File: src/rtl/hue_wheel_pwm_pkg.sv
// hue_pkg: segment encoding and shared constants for the hue wheel PWM driver
package hue_pkg;
    typedef enum logic [2:0] {SEG_RY, SEG_YG, SEG_GC, SEG_CB, SEG_BM, SEG_MR} seg_t;
    localparam int NUM_SEGS = 6;
    localparam int BRIGHT_BITS = 8;
    function automatic seg_t seg_step(seg_t s, logic rev);
        return rev ? (s == SEG_RY ? SEG_MR : seg_t'(s - 3'd1))
                   : (s == SEG_MR ? SEG_RY : seg_t'(s + 3'd1));
    endfunction
endpackage

File: src/rtl/hue_wheel_pwm_if.sv
// hue_wheel_pwm_if: control inputs and LED/status outputs of the hue wheel driver
interface hue_wheel_pwm_if;
    import hue_pkg::*;
    logic                   run_i;
    logic                   dir_i;
    logic [BRIGHT_BITS-1:0] bright_i;
    logic                   rgb_r_o;
    logic                   rgb_g_o;
    logic                   rgb_b_o;
    seg_t                   seg_o;
    logic                   hue_wrap_o;
    modport master (output run_i, dir_i, bright_i, input rgb_r_o, rgb_g_o, rgb_b_o, seg_o, hue_wrap_o);
    modport slave  (input run_i, dir_i, bright_i, output rgb_r_o, rgb_g_o, rgb_b_o, seg_o, hue_wrap_o);
endinterface

File: src/rtl/hue_wheel_pwm_pwm_channel.sv
// pwm_channel: per-period duty latch and registered, polarity-corrected LED output
module pwm_channel #(
    parameter int PWM_BITS   = 8,
    parameter bit ACTIVE_LOW = 1
) (
    input  logic                clk,
    input  logic                rst_n,
    input  logic [PWM_BITS-1:0] cnt_i,
    input  logic [PWM_BITS-1:0] duty_i,
    input  logic                latch_i,
    output logic                led_o
);
    logic [PWM_BITS-1:0] duty_q, duty_d;
    logic                led_q, led_d;
    always_comb begin
        // the period's first compare already uses the freshly latched duty
        duty_d = latch_i ? duty_i : duty_q;
        led_d  = (cnt_i < duty_d) ^ ACTIVE_LOW;
    end
    always_ff @(posedge clk) begin
        if (!rst_n) begin
            duty_q <= '0;
            led_q  <= ACTIVE_LOW;
        end else begin
            duty_q <= duty_d;
            led_q  <= led_d;
        end
    end
    assign led_o = led_q;
endmodule

File: src/rtl/hue_wheel_pwm.sv
// hue_wheel_pwm: six-segment hue sweep with brightness-scaled per-channel PWM
module hue_wheel_pwm import hue_pkg::*; #(
    parameter int CLK_HZ     = 12_000_000,
    parameter int CYCLE_MS   = 1000,
    parameter int PWM_BITS   = 8,
    parameter bit ACTIVE_LOW = 1
) (
    input logic             clk,
    input logic             rst_n,
    hue_wheel_pwm_if.slave  io
);
    localparam int MAX = 2**PWM_BITS - 1;
    localparam longint TICK_DIV = longint'(CLK_HZ) * CYCLE_MS / 1000 / (NUM_SEGS * (2**PWM_BITS));
    localparam int TW = TICK_DIV > 1 ? $clog2(TICK_DIV) : 1;
    localparam int PW = PWM_BITS + 9;
    if (TICK_DIV < 1) begin : g_bad_div
        $error("hue_wheel_pwm: clock too slow for requested CYCLE_MS/PWM_BITS");
    end
    logic [TW-1:0]       tick_q, tick_d;
    logic [PWM_BITS-1:0] ramp_q, ramp_d, pwm_q, pwm_d;
    seg_t                seg_q, seg_d;
    logic                wrap_q, wrap_d;
    logic                step_tick, step, at_end;
    logic [2:0][PWM_BITS-1:0] raw;
    logic [2:0]          led;
    always_comb begin
        step_tick = tick_q == TW'(TICK_DIV - 1);
        tick_d    = step_tick ? '0 : tick_q + 1'b1;
        step      = step_tick && io.run_i;
        at_end    = io.dir_i ? ramp_q == '0 : ramp_q == '1;
        ramp_d    = !step ? ramp_q : at_end ? {PWM_BITS{io.dir_i}} :
                    io.dir_i ? ramp_q - 1'b1 : ramp_q + 1'b1;
        seg_d     = step && at_end ? seg_step(seg_q, io.dir_i) : seg_q;
        wrap_d    = step && at_end && seg_q == (io.dir_i ? SEG_RY : SEG_MR);
        pwm_d     = pwm_q == PWM_BITS'(MAX - 1) ? '0 : pwm_q + 1'b1;
    end
    always_ff @(posedge clk) begin
        if (!rst_n) begin
            tick_q <= '0;
            ramp_q <= '0;
            pwm_q  <= '0;
            seg_q  <= SEG_RY;
            wrap_q <= 1'b0;
        end else begin
            tick_q <= tick_d;
            ramp_q <= ramp_d;
            pwm_q  <= pwm_d;
            seg_q  <= seg_d;
            wrap_q <= wrap_d;
        end
    end
    // raw[0]=R, raw[1]=G, raw[2]=B
    always_comb begin
        raw = '0;
        case (seg_q)
            SEG_RY:  begin raw[0] = '1;      raw[1] = ramp_q;  end
            SEG_YG:  begin raw[0] = ~ramp_q; raw[1] = '1;      end
            SEG_GC:  begin raw[1] = '1;      raw[2] = ramp_q;  end
            SEG_CB:  begin raw[1] = ~ramp_q; raw[2] = '1;      end
            SEG_BM:  begin raw[0] = ramp_q;  raw[2] = '1;      end
            SEG_MR:  begin raw[0] = '1;      raw[2] = ~ramp_q; end
            default: raw = '0;
        endcase
    end
    for (genvar i = 0; i < 3; i++) begin : g_ch
        logic [PW-1:0] prod;
        assign prod = PW'(raw[i]) * (PW'(io.bright_i) + 1'b1);
        pwm_channel #(.PWM_BITS(PWM_BITS), .ACTIVE_LOW(ACTIVE_LOW)) u_ch (
            .clk(clk), .rst_n(rst_n), .cnt_i(pwm_q), .duty_i(PWM_BITS'(prod >> 8)),
            .latch_i(pwm_q == '0), .led_o(led[i])
        );
    end
    assign io.rgb_r_o    = led[0];
    assign io.rgb_g_o    = led[1];
    assign io.rgb_b_o    = led[2];
    assign io.seg_o      = seg_q;
    assign io.hue_wrap_o = wrap_q;
endmodule

File: src/flat_wrapper.sv
// flat-port wrapper written by rule: the top's interface ports become plain ports
module hue_wheel_pwm_flat import hue_pkg::*;
#(
    parameter int CLK_HZ     = 12_000_000,
    parameter int CYCLE_MS   = 1000,
    parameter int PWM_BITS   = 8,
    parameter bit ACTIVE_LOW = 1
)
  (clk, rst_n, io_run_i, io_dir_i, io_bright_i, io_rgb_r_o, io_rgb_g_o, io_rgb_b_o, io_seg_o, io_hue_wrap_o);
  hue_wheel_pwm_if io_i ();
  input logic clk;
  input logic rst_n;
  input wire logic [$bits(io_i.run_i)-1:0] io_run_i;
  input wire logic [$bits(io_i.dir_i)-1:0] io_dir_i;
  input wire logic [$bits(io_i.bright_i)-1:0] io_bright_i;
  output wire logic [$bits(io_i.rgb_r_o)-1:0] io_rgb_r_o;
  output wire logic [$bits(io_i.rgb_g_o)-1:0] io_rgb_g_o;
  output wire logic [$bits(io_i.rgb_b_o)-1:0] io_rgb_b_o;
  output wire logic [$bits(io_i.seg_o)-1:0] io_seg_o;
  output wire logic [$bits(io_i.hue_wrap_o)-1:0] io_hue_wrap_o;
  assign io_i.run_i = io_run_i;
  assign io_i.dir_i = io_dir_i;
  assign io_i.bright_i = io_bright_i;
  assign io_rgb_r_o = io_i.rgb_r_o;
  assign io_rgb_g_o = io_i.rgb_g_o;
  assign io_rgb_b_o = io_i.rgb_b_o;
  assign io_seg_o = io_i.seg_o;
  assign io_hue_wrap_o = io_i.hue_wrap_o;
  hue_wheel_pwm #(.CLK_HZ(CLK_HZ), .CYCLE_MS(CYCLE_MS), .PWM_BITS(PWM_BITS), .ACTIVE_LOW(ACTIVE_LOW)) u_core (.clk(clk), .rst_n(rst_n), .io(io_i));
endmodule
File: config.mk
export PLATFORM = asap7
export DESIGN_NAME = hue_wheel_pwm_flat
export DESIGN_NICKNAME = d
export VERILOG_FILES = /design/src/rtl/hue_wheel_pwm_pkg.sv /design/src/rtl/hue_wheel_pwm_if.sv /design/src/rtl/hue_wheel_pwm_pwm_channel.sv /design/src/rtl/hue_wheel_pwm.sv /design/src/flat_wrapper.sv
export SDC_FILE = /design/constraint.sdc
export NUM_CORES = 1
export LEC_CHECK = 0
export BUFFER_PORTS_ARGS = -buffer_cell BUFx2_ASAP7_75t_R
export CORE_MARGIN = 1
export CORE_UTILIZATION = 55
export CORNER = TC
export CTS_CLUSTER_DIAMETER = 30
export DETAILED_ROUTE_END_ITERATION = 12
export PLACE_DENSITY = 0.79
export SLEW_MARGIN = 20
export SYNTH_ARGS = -nofsm -noshare
export SYNTH_HDL_FRONTEND = slang
export SYNTH_HIERARCHICAL = 1
export SYNTH_MINIMUM_KEEP_SIZE = 0
export SYNTH_SLANG_ARGS = --single-unit
File: constraint.sdc
# times in ps, capacitances in fF
create_clock -name clk -period 1869 [get_ports clk]
set_input_delay 186.9 -clock clk [delete_from_list [all_inputs] [get_ports clk]]
set_output_delay 186.9 -clock clk [all_outputs]
set_load 1 [all_outputs]
==> Yosys cells after proc, flatten, opt, wreduce, memory -nomap -nowiden <==
Index checks and enable logic that the tools add are counted.
{ "totals": {"register_bits": 60, "input_bits": 12, "output_inout_bits": 7, "elab_cells": 62} }
{ "op_classes": {"add_sub_neg": 7, "n_mul": 3, "n_lt_le_gt_ge": 3, "n_eq_ne": 9, "n_mux": 13, "bitwise": 5, "reduce_logical": 11} }
{ "ops": {"columns": ["operator", "n"], "rows": [
  ["8-bit case mux with 3 select lines", 3],
  ["8-bit by 17-bit multiplier with 16-bit output", 3],
  ["8-bit two-way mux", 5],
  ["8-bit less-than comparator", 3],
  ["8-bit by 1-bit adder with 8-bit output, second input constant", 2],
  ["8-bit equality test, second input constant", 2],
  ["8-bit zero test", 2],
  ["13-bit by 1-bit adder with 13-bit output, second input constant", 1],
  ["13-bit equality test, second input constant", 1],
  ["3-bit two-way mux", 4],
  ["2-bit OR reduction", 5],
  ["8-bit by 1-bit adder with 9-bit output, second input constant", 1],
  ["8-bit NOT", 1],
  ["8-bit by 1-bit subtractor with 8-bit output, second input constant", 1],
  ["3-bit by 2-bit equality test with 1-bit output, second input constant", 2],
  ["3-bit equality test, second input constant", 2],
  ["1-bit NOT", 4],
  ["3-bit by 1-bit adder with 3-bit output, second input constant", 1],
  ["3-bit by 1-bit equality test with 1-bit output, second input constant", 1],
  ["3-bit equality test", 1],
  ["1-bit logical AND", 3],
  ["3-bit zero test", 1],
  ["3-bit by 1-bit subtractor with 3-bit output, second input constant", 1],
  ["1-bit two-way mux", 1]
]} }

==> Depth between registers and ports, before layout <==
Gate-level depths: netlist (run 1).
{ "logic_depth": {"depth_word": 7, "mapped_depth": 35, "ltp_nobuf": 33} }

==> Hierarchy <==
The synthesis (run 1) kept the hierarchy.
{ "modules_own_cells": {"columns": ["module", "instances", "cells_each", "area_each_um2", "seq_area_each_um2"], "rows": [
  ["hue_wheel_pwm", 1, 1187, 130.156, 9.623],
  ["pwm_channel", 3, 57, 7.654, 2.624]
]} }

==> Worst setup path before layout (run 1) <==
No wires, ideal clock.
{ "synth_timing": {"path_kind": "in2reg", "start": "input io_bright_i[0]", "end": "register u_core.g_ch[2].u_ch.led_q", "setup_ps": 20.3, "arrival_time_ps": 1117.0, "required_time_ps": 1848.7, "slack_ps": 731.8, "stages": 29, "path_buffers": 4, "cell_sequence": "BUFx3 -> AND4x2 -> AND3x1 -> BUFx6f -> AND2x2 -> XNOR2x2 -> BUFx2 -> BUFx2 -> NAND2x1 -> FAx1 -> FAx1 -> INVx1 -> FAx1 -> INVx1 -> FAx1 -> XNOR2x2 -> AO221x1 -> AO21x1 -> OR3x1 -> OR4x1 -> OA211x2 -> NAND3x1 -> MAJx2 -> AO221x2 -> NAND2x1 -> AO21x1 -> AOI211x1 -> OA21x2 -> AO221x2"} }
{ "synth_between": {"elab_chain_len": 5} }
{ "synth_lines": {"columns": ["element", "line_no", "source"], "rows": [
  ["start: declaration", "flat_wrapper.sv:15", "input wire logic [$bits(io_i.bright_i)-1:0] io_bright_i;"],
  ["8-bit by 1-bit adder with 9-bit output", "hue_wheel_pwm.sv:67", "assign prod = PW'(raw[i]) * (PW'(io.bright_i) + 1'b1);"],
  ["8-bit by 17-bit multiplier with 16-bit output", "hue_wheel_pwm.sv:67", null],
  ["via u_core.g_ch[2].prod[15]", "hue_wheel_pwm.sv:66", "logic [PW-1:0] prod;"],
  ["8-bit two-way mux", "hue_wheel_pwm_pwm_channel.sv:17", "duty_d = latch_i ? duty_i : duty_q;"],
  ["8-bit less-than comparator", "hue_wheel_pwm_pwm_channel.sv:18", "led_d = (cnt_i < duty_d) ^ ACTIVE_LOW;"],
  ["1-bit NOT (no line)", null, null],
  ["end signal: assignment", "hue_wheel_pwm_pwm_channel.sv:26", "led_q <= led_d;"],
  ["end: declaration", "hue_wheel_pwm_pwm_channel.sv:14", "logic led_q, led_d;"]
]} }
The timed path passes the listed nets, and every way through them passes these cells.
A chain may end at the register's enable or synchronous reset.

==> Worst setup path after layout (run 1) <==
Ends and elaborated chain as after synthesis.

==> run metrics, run 1 <==
status finished, final reports clean; Final Skew 5.067 ps; H-tree depth 3; Num Clock Sinks 60; Synth top cells by count INVx1 (181), AND2x2 (163), NAND2x1 (110), FAx1 (94), XNOR2x2 (93); largest cells by area after synthesis FAx1 (13%), DFFHQNx1 (11%), XNOR2x2 (9.7%); worst slew pin tran 223.7 ps; GPL Wtd Cong 0.5647; Iteration-0 DRC Markers 300; Final Hold Fails 0; Routed WL 2.828 mm; CTS tree done; Critical Path AT 1323 ps; gr ovfl total 0; Setup crit end kind flop; syn_area_per_cell 0.1128 um2; cell count of the worst reg-to-reg path 26; all-layer global routing usage 10.04%; pin count of the biggest net entering global routing 49; # setup viols final 0; Critical Path RT 1928 ps; synth unique cells 47; fraction of layout cells with a size suffix above 1 38.58%; Die Y 18.69 um; Root Buffer BUFx4; first drt pass iteration count 4; syn_nets 1,464; top_reg_cell synth DFFHQNx1; Diodes inserted 0; Reg clk slew, reported paths 23 ps; count leader, synth INVx1; sequential share of the synthesized area 11.43%; Pleak 153.8 nW; DRC 0; CTS Buf Count 9; Antenna Nets Post-Route 0; CP Max Fanout 25; vias in the first global route 10,100; first-pass GRT wire length 4.680 mm; Min-Delay Endpoint u_core/g_ch[0].u_ch/duty_q[2]; Fin Setup TNS 0 ps; total die area 349.1 um2; kind of critical path input pin to flop; Startpoint Class input pin; Fillers 1,369; RR Startpoint u_core/io.seg_o[2]; initial core utilization 55.90%; RSZ-0062 raised after global routing false; via total after detailed routing 10,940; R2R setup slack 672 ps; area growth from synthesis to layout 0.1620%; Tcrit/Tclk final 67.64%; biggest area consumer among synthesized cells FAx1; clock latency on the worst-skew pair 65 ps; die width 18.69 um; Rel. slew slack 30.08%; Wirelength per Cell 1.976 um; Post-CTS Repair Setup Buffers 0; fin. max-slew vios 0; synthesized flop and latch total 60; CTS Buffer Depth 2; cell row count 61; I/O pin count 19; Power per Cell Area 1718 mW/mm2; Core ar. 273.9 um2; PortBufs 18; YS warnings 36; hold crit path type flop to flop; maxcap violations 0; CTS Hold Bufs 0; Peak supply drop 1605 uV; Via density 7.642; post_cts resized 0; HPWL after detailed placement 2.168 mm; Syn Std Cell Area 153.1 um2; Mapped Cells 1,358; Hold Path Cell Cnt 2; fin nets 1,410; FF-to-FF End u_core/g_ch[2].u_ch/led_o; hold slack 67.73 ps; final critical-path required period 1264 ps; Max Clk Rate 791.0 MHz; post-synth top area share 12.53%; post-synthesis async set-or-reset flop share 0%; Hold Startpoint u_core/g_ch[0].u_ch/duty_q[2]
## per-layer routing
| layer | up-vias | share of wire (%) | wire length [um] | global-route usage [%] |
|---|---|---|---|---|
| M6 | 0 | 0 | 0 | 0 |
| M7 | - | 0 | 0 | 0 |
| M2 | 6165 | 37 | 1037 | 23.64 |
| M3 | 604 | 53 | 1502 | 21.69 |
| M1 | 4124 | - | - | - |
| M4 | 43 | 9.1 | 256 | 2.050 |
| M5 | 0 | 1.1 | 32 | 1.119 |
## registers in the layout, indices dropped and copies added (netlist names)
name	count
u_core/io.hue_wrap_o	1
u_core/g_ch.u_ch/led_o	3
u_core/ramp_q	8
u_core/io.seg_o	3
u_core/tick_q	13
u_core/g_ch.u_ch/duty_q	24
u_core/pwm_q	8
## area by class of cell
type / instances / area, um2 / share of cell area, %
clock buffer: 12 / 1.997 / 1.302
multi-input combinational: 1030 / 120.2 / 78.37
sequential: 60 / 17.50 / 11.41
inverter: 183 / 8.034 / 5.238
tap: 122 / 3.558 / 2.320
timing repair buffer: 20 / 1.487 / 0.9697
clock inverter: 4 / 0.5978 / 0.3898
## how the worst max path moves through the flow
| stage | startpoint | endpoint | slack, ps | cells after the start |
|---|---|---|---|---|
| after floorplan | io_bright_i[0] | u_core/g_ch[2].u_ch/led_o | 732 | 29 |
| after global placement | io_bright_i[0] | u_core/g_ch[2].u_ch/led_o | 568 | 26 |
| after detailed placement | io_bright_i[0] | u_core/g_ch[2].u_ch/led_o | 548 | 26 |
| after CTS | io_bright_i[0] | u_core/g_ch[2].u_ch/led_o | 617 | 26 |
| after global routing | io_bright_i[0] | u_core/g_ch[2].u_ch/led_o | 576 | 26 |
| final | io_bright_i[0] | u_core/g_ch[2].u_ch/led_o | 605 | 26 |
## cell families (layout without fill, tap and decap cells)
kind of cell	Yosys count	after routing	share of synthesized area [%]
AND/OR/NAND/NOR	519	519	30.70
buffers and inverters	268	219	10.07
flip-flops	60	60	11.43
adder cells (fa/ha/maj)	139	139	16.39
AO/OA/AOI/OAI	245	245	18.07
XOR/XNOR	127	127	13.34
## cell usage in the layout, fill, tap and decap left out, types with 43 or more instances in the layout
cell type / instances
AND2x2: 163
AND3x1: 58
AO21x1: 67
DFFHQNx1: 60
FAx1: 94
INVx1: 181
MAJx2: 45
NAND2x1: 110
NOR2x1: 49
OA21x2: 49
OR2x2: 44
OR3x1: 43
XNOR2x2: 93
## metrics by stage
| stage | std cells | util, % | area [um2] | power, mW | setup slack, ps |
|---|---|---|---|---|---|
| 2_1_floorplan | 1358 | - | 153.1 | 0.2137 | 731.8 |
| 3_3_place_gp | 1415 | 55.04 | 150.8 | 0.2231 | 568.0 |
| 3_5_place_dp | 1415 | 55.04 | 150.8 | 0.2255 | 547.6 |
| 4_1_cts | 1431 | 55.99 | 153.4 | 0.2644 | 616.6 |
| 5_1_grt | 1431 | 55.99 | 153.4 | 0.2735 | 575.9 |
| 6_report | 1431 | 55.99 | 153.4 | 0.2635 | 604.8 |
## worst max-delay path: stages
cell	delay [ps]
BUFx2	51
AND4x2	59
AND3x1	90
AND2x2	50
XNOR2x2	68
NAND2x1	39
FAx1	66
FAx1	51
INVx1	22
FAx1	90
INVx1	19
FAx1	87
XNOR2x2	51
AO221x1	32
AO21x1	28
OR3x1	36
OR4x1	39
OA211x2	34
NAND3x1	18
MAJx2	31
AO221x2	29
NAND2x1	15
AND2x4	29
MAJx2	28
OR2x2	22
AO221x2	35
## power by group
group          internal, mW  switching (mW)  total (mW)  leakage, nW
Combinational        0.0937          0.0868       0.181          137
Sequential           0.0422        0.000881      0.0431         13.2
Clock                0.0227          0.0170      0.0397         3.27
Total                 0.159           0.105       0.264          154
Power figures use the tool's default switching activity.
==> run 2, diff against run 1 <==
Settings changed: PLACE_DENSITY 0.79 to 0.82.
Clock period 1869 ps to 1145 ps, I/O delays scaled along.
==> run 2 against run 1 <==
Design area rose by 0.50%. Via count shrank 1.3%. Critical path type is now flop to flop. Final cell count up 0.91%. First-iteration DRC count is 2.3% higher. Non-clock buffer count grew 13. Largest power group unchanged. Critical endpoint unchanged. Clock-buffer cell count is 1 lower.
==> run metrics, run 2 (synthesis gave the netlist of run 1 again) <==
crit-path max cell delay 117 ps (+27 ps); Post-CTS Repair Setup Buffers 0 (unchanged); pin count of the biggest net entering global routing 49 (unchanged); Max Clk Rate 932.0 MHz; DRT M2 WL 990 um (-4.5%); total die area 349.1 um2 (unchanged); Comb pwr share 69.9% (+1.3 points); GPL Wtd Cong 0.5740 (+1.6%); hold crit path type flop to flop; DR WL M4 237 um (-7.4%); Fin Setup TNS 0 ps (unchanged); initial core utilization 55.90% (unchanged); pre-CTS worst setup slack 61.10 ps (-486.5 ps); Root Buffer BUFx4; Wirelength per Cell 1.856 um (-6.1%); maxcap violations 0 (unchanged); I/O pin count 19 (unchanged); area growth from synthesis to layout 0.6668%; Diodes inserted 0 (unchanged); hold slack 67.73 ps (+0.006600 ps); Power per Cell Area 2734 mW/mm2 (+59%); CTS Hold Bufs 0 (unchanged); fin util 56.27% (+0.28 points); Placed Area 151.9 um2 (+0.75%); Core ar. 273.9 um2 (unchanged); Reg clk slew, reported paths 24 ps (about the same); kind of critical path flop to flop; CTS tree done; clock latency on the worst-skew pair 65 ps (about the same); Iteration-0 DRC Markers 307 (+2.3%); vias in the first global route 9,942 (-1.5%); worst slew pin tran 202.7 ps (-21.01 ps); Buf/Inv on CP 3 (unchanged); Peak supply drop 2553 uV (+59%); Rel. slew slack 36.65% (+6.6 points); most frequent cells in the layout INVx1 (181), AND2x2 (163), NAND2x1 (110); Antenna Nets Post-Route 0 (unchanged); post_cts resized 0 (unchanged); Int Pwr 0.2512 mW (+58%); Setup crit end kind flop; max reg flops 24 (unchanged); HPWL after detailed placement 2.151 mm (-0.80%); routed length on M3 1.414 mm (-5.9%); DRC 0 (unchanged); via total after detailed routing 10,800 (-1.3%); fraction of layout cells with a size suffix above 1 39.18% (+0.60 points); Pleak 155.0 nW (+0.80%); NetSw 0.1701 mW (+62%); Critical Path AT 1133 ps (-190 ps); fin. max-slew vios 0 (unchanged); Via density 7.478 (-2.2%); Critical Path RT 1205 ps (-723 ps); Seq pwr share 16.7% (+0.3 points); Final Skew 4.329 ps (-0.7383 ps); Sw Ratio 40.36% (+0.62 points); Slowest cell on crit path DFFHQNx1; H-tree depth 3 (unchanged); Final WS setup 72.03 ps (-532.7 ps); Num Clock Sinks 60 (unchanged); die width 18.69 um (unchanged); final instance area 154.1 um2 (+0.50%); PortBufs 18 (unchanged); gr ovfl total 0 (unchanged); Die Y 18.69 um (unchanged); first-pass GRT wire length 4.490 mm (-4.1%); Clock Power Share 13.4% (-1.7 points); final std cells w/o fill 1,444 (+0.91%); status finished, final reports clean; dpl cells 1,428 (+0.92%); Startpoint Class flop; CP Max Fanout 19 (-24%); # setup viols final 0 (unchanged); fin nets 1,423 (+0.92%); Most flops, register u_core/g_ch.u_ch/duty_q; CTS Buffer Depth 2 (unchanged); first drt pass iteration count 4 (unchanged); cell row count 61 (unchanged); RSZ-0062 raised after global routing false; CP delay by family, top adder cells; commonest non-fill, non-tap cell in the layout INVx1; Tcrit/Tclk final 93.71%; Routed WL 2.680 mm (-5.2%); Final Hold Fails 0 (unchanged); post-route total power 0.4215 mW (+60%); all-layer global routing usage 9.532% (-0.51 points); largest registers u_core/g_ch.u_ch/duty_q: 24 flops, u_core/tick_q: 13 flops; CTS Buf Count 9 (unchanged); final critical-path required period 1073 ps; most used cell, CP FAx1
[run 2: changes by cell type in the layout (fill, tap and decap cells not counted)]
| cell | change |
|---|---|
| CKINVDCx5p33 | +1 |
| CKINVDCx6p67 | -1 |
| INVx5 | +1 |
| BUFx3 | +13 |
| BUFx24 | -1 |
[run 2: tightest hold or removal path: stages, from the launching register on]
cell      delay, ps
DFFHQNx1         50
OR2x2            23
AOI21x1          10
[run 2: worst paths after layout]
path                                      start                             to  slack [ps]  cells past startpoint
hold / removal    u_core/g_ch[2].u_ch/duty_q[2]  u_core/g_ch[2].u_ch/duty_q[2]          68                      2
setup reg to reg             u_core/io.seg_o[0]      u_core/g_ch[2].u_ch/led_o          72                     25
setup / recovery             u_core/io.seg_o[0]      u_core/g_ch[2].u_ch/led_o          72                     25
hold reg to reg   u_core/g_ch[2].u_ch/duty_q[2]  u_core/g_ch[2].u_ch/duty_q[2]          68                      2
[run 2: area by class of cell]
type | count | area, um2
Clock buffer | 11 | 1.560
Clock inverter | 5 | 0.6707
Fill cell | 1362 | 119.8
Inverter | 183 | 8.034
Multi-Input combinational cell | 1030 | 120.2
Sequential cell | 60 | 17.50
Tap cell | 122 | 3.558
Timing Repair Buffer | 33 | 2.624
[run 2: per-layer routing]
metal / global-route usage, % / part of all wire [%] / up-vias
M1: - / - / 4148
M2: 22.26 / 37 / 6065
M3: 20.52 / 53 / 552
M4: 1.993 / 8.8 / 33
M5: 1.284 / 1.4 / 0
M6: 0 / 0 / 0
M7: 0 / 0 / -
[run 2: power by group through the flow]
stage / Sequential (mW) / Combinational, mW / Clock (mW)
final: 0.0704 / 0.294 / 0.0566
after global routing: 0.0705 / 0.309 / 0.0592
after CTS: 0.0704 / 0.296 / 0.0572
after detailed placement: 0.0732 / 0.296 / 0
after global placement: 0.0731 / 0.292 / 0
after floorplan: 0.0729 / 0.276 / 0
==> run 3, diff against run 2 <==
Settings changed: ABC_CLOCK_PERIOD_IN_PS set to 1145, REMOVE_ABC_BUFFERS set to 1.
==> run 3 against run 2 <==
Total power is 0.91% higher. Non-clock buffer count is 1 lower. Fmax is 2.9% higher. Global-route usage is 0.41 points higher. Sequential share of layout area hardly changed. Via count is 2.1% higher. Critical path type unchanged.
==> run metrics, run 3 (synthesis gave the netlist of run 1 again) <==
final critical-path required period 1043 ps (-29.95 ps); HPWL after detailed placement 2.194 mm (+2.0%); Final WS setup 102.0 ps (+29.95 ps); worst slew pin tran 214.7 ps (+12.01 ps); Setup crit end kind flop; Antenna Nets Post-Route 0 (unchanged); maxcap violations 0 (unchanged); status finished, final reports clean; Via density 7.639 (+2.2%); Tcrit/Tclk final 91.09% (-2.6 points); crit path launch u_core/io.seg_o[0]; post_cts resized 0 (unchanged); Reg clk slew, reported paths 25 ps (about the same); all-layer global routing usage 9.944% (+0.41 points); Root Buffer BUFx4; Core ar. 273.9 um2 (unchanged); pre-CTS worst setup slack 55.02 ps (-6.078 ps); CTS Hold Bufs 0 (unchanged); Rel. slew slack 32.89% (-3.8 points); PortBufs 18 (unchanged); DRC 0 (unchanged); Slowest cell on crit path FAx1; R2R setup slack 102 ps (+30 ps); RR Startpoint u_core/io.seg_o[0]; first-pass GRT wire length 4.670 mm (+4.0%); cell count of the worst reg-to-reg path 33 (+32%); Die Y 18.69 um (unchanged); FF-to-FF End u_core/g_ch[0].u_ch/led_o; Peak supply drop 2881 uV (+13%); Diodes inserted 0 (unchanged); fin nets 1,422 (-0.070%); die width 18.69 um (unchanged); first drt pass iteration count 4 (unchanged); Pleak 155.1 nW (about the same); Final Skew 4.936 ps (+0.6075 ps); # setup viols final 0 (unchanged); CP Max Fanout 35 (+16); kind of critical path flop to flop; post-route total power 0.4253 mW (+0.91%); commonest non-fill, non-tap cell in the layout INVx1; Critical Path RT 1207 ps (+2 ps); Power per Cell Area 2758 mW/mm2 (+0.87%); CTS Buf Count 9 (unchanged); total die area 349.1 um2 (unchanged); via total after detailed routing 11,020 (+2.1%); crit-path max cell delay 102 ps (-15 ps); most frequent cells in the layout INVx1 (181), AND2x2 (163), NAND2x1 (110); crit path to u_core/g_ch[0].u_ch/led_o; final std cells w/o fill 1,443 (-0.069%); Final Hold Fails 0 (unchanged); CTS tree done; Startpoint Class flop; clock latency on the worst-skew pair 66 ps (about the same); cell row count 61 (unchanged); gr ovfl total 0 (unchanged); max reg flops 24 (unchanged); fraction of layout cells with a size suffix above 1 39.14% (-0.046 points); Routed WL 2.794 mm (+4.3%); Iteration-0 DRC Markers 260 (-15%); Post-CTS Repair Setup Buffers 0 (unchanged); vias in the first global route 10,080 (+1.4%); dpl cells 1,427 (-0.070%); largest registers u_core/g_ch.u_ch/duty_q: 24 flops, u_core/tick_q: 13 flops; pin count of the biggest net entering global routing 49 (unchanged); area growth from synthesis to layout 0.7145% (about the same); most used cell, CP INVx1; Most flops, register u_core/g_ch.u_ch/duty_q; hold crit path type flop to flop; CTS Buffer Depth 2 (unchanged); Num Clock Sinks 60 (unchanged); fin. max-slew vios 0 (unchanged); Fin Setup TNS 0 ps (unchanged); Wirelength per Cell 1.936 um (+4.3%); RSZ-0062 raised after global routing false; initial core utilization 55.90% (unchanged); Max Clk Rate 958.8 MHz (+2.9%); I/O pin count 19 (unchanged); GPL Wtd Cong 0.5847 (+1.9%); H-tree depth 3 (unchanged); Critical Path AT 1105 ps (-28 ps)
[run 3: cell count changes in the layout (fill, tap and decap cells not counted)]
cell	delta
BUFx10	+1
BUFx3	-1
CKINVDCx5p33	-1
CKINVDCx6p67	+1
INVx3	-1
[run 3: metrics by stage]
step	instance area [um2]	util (%)	hold slack [ps]
floorplan	145.7	-	63.97
detailed placement	151.8	55.42	67.94
global placement	151.8	55.42	67.18
global route	154.2	56.30	69.64
finish	154.2	56.30	67.61
CTS	154.2	56.30	68.06
[run 3: layer usage]
metal | part of all wire [%] | vias up | wire length, um | track usage (%)
M1 | - | 4146 | - | -
M2 | 36 | 6168 | 992 | 23.08
M3 | 54 | 680 | 1511 | 22.01
M4 | 9.6 | 29 | 267 | 1.824
M5 | 0.79 | 0 | 22 | 0.9663
M6 | 0 | 0 | 0 | 0
M7 | 0 | - | 0 | 0
[run 3: worst max-delay path: cells and delay by family, from the launching register on]
kind                     cells  cell delay [ps]
AND/OR/NAND/NOR             11              311
AO/OA/AOI/OAI               10              251
adder cells (fa/ha/maj)      4              215
buffers and inverters        7              172
flip-flops                   1               52
XOR/XNOR                     1               29
[run 3: worst min path at each step]
stage               slack [ps]                          start                             to  cells after the start
finish                      68  u_core/g_ch[2].u_ch/duty_q[2]  u_core/g_ch[2].u_ch/duty_q[2]                      2
global route                70  u_core/g_ch[2].u_ch/duty_q[3]  u_core/g_ch[2].u_ch/duty_q[3]                      2
CTS                         68  u_core/g_ch[0].u_ch/duty_q[2]  u_core/g_ch[0].u_ch/duty_q[2]                      2
detailed placement          68  u_core/g_ch[0].u_ch/duty_q[2]  u_core/g_ch[0].u_ch/duty_q[2]                      2
global placement            67  u_core/g_ch[0].u_ch/duty_q[2]  u_core/g_ch[0].u_ch/duty_q[2]                      2
floorplan                   64                u_core/pwm_q[0]                u_core/pwm_q[0]                      1
[run 3: report_power, final]
part / switching (mW) / internal, mW / total, mW
combinational: 0.140 / 0.153 / 0.294
sequential: 0.00145 / 0.0689 / 0.0704
clock: 0.0290 / 0.0323 / 0.0613
total: 0.171 / 0.255 / 0.425
[run 3: final cells by class]
cell class	count	area, um2
Inverter	183	8.034
Clock inverter	4	0.6269
Timing Repair Buffer	32	2.537
Clock buffer	12	1.764
Tap cell	122	3.558
Multi-Input combinational cell	1030	120.2
Sequential cell	60	17.50
Fill cell	1350	119.7
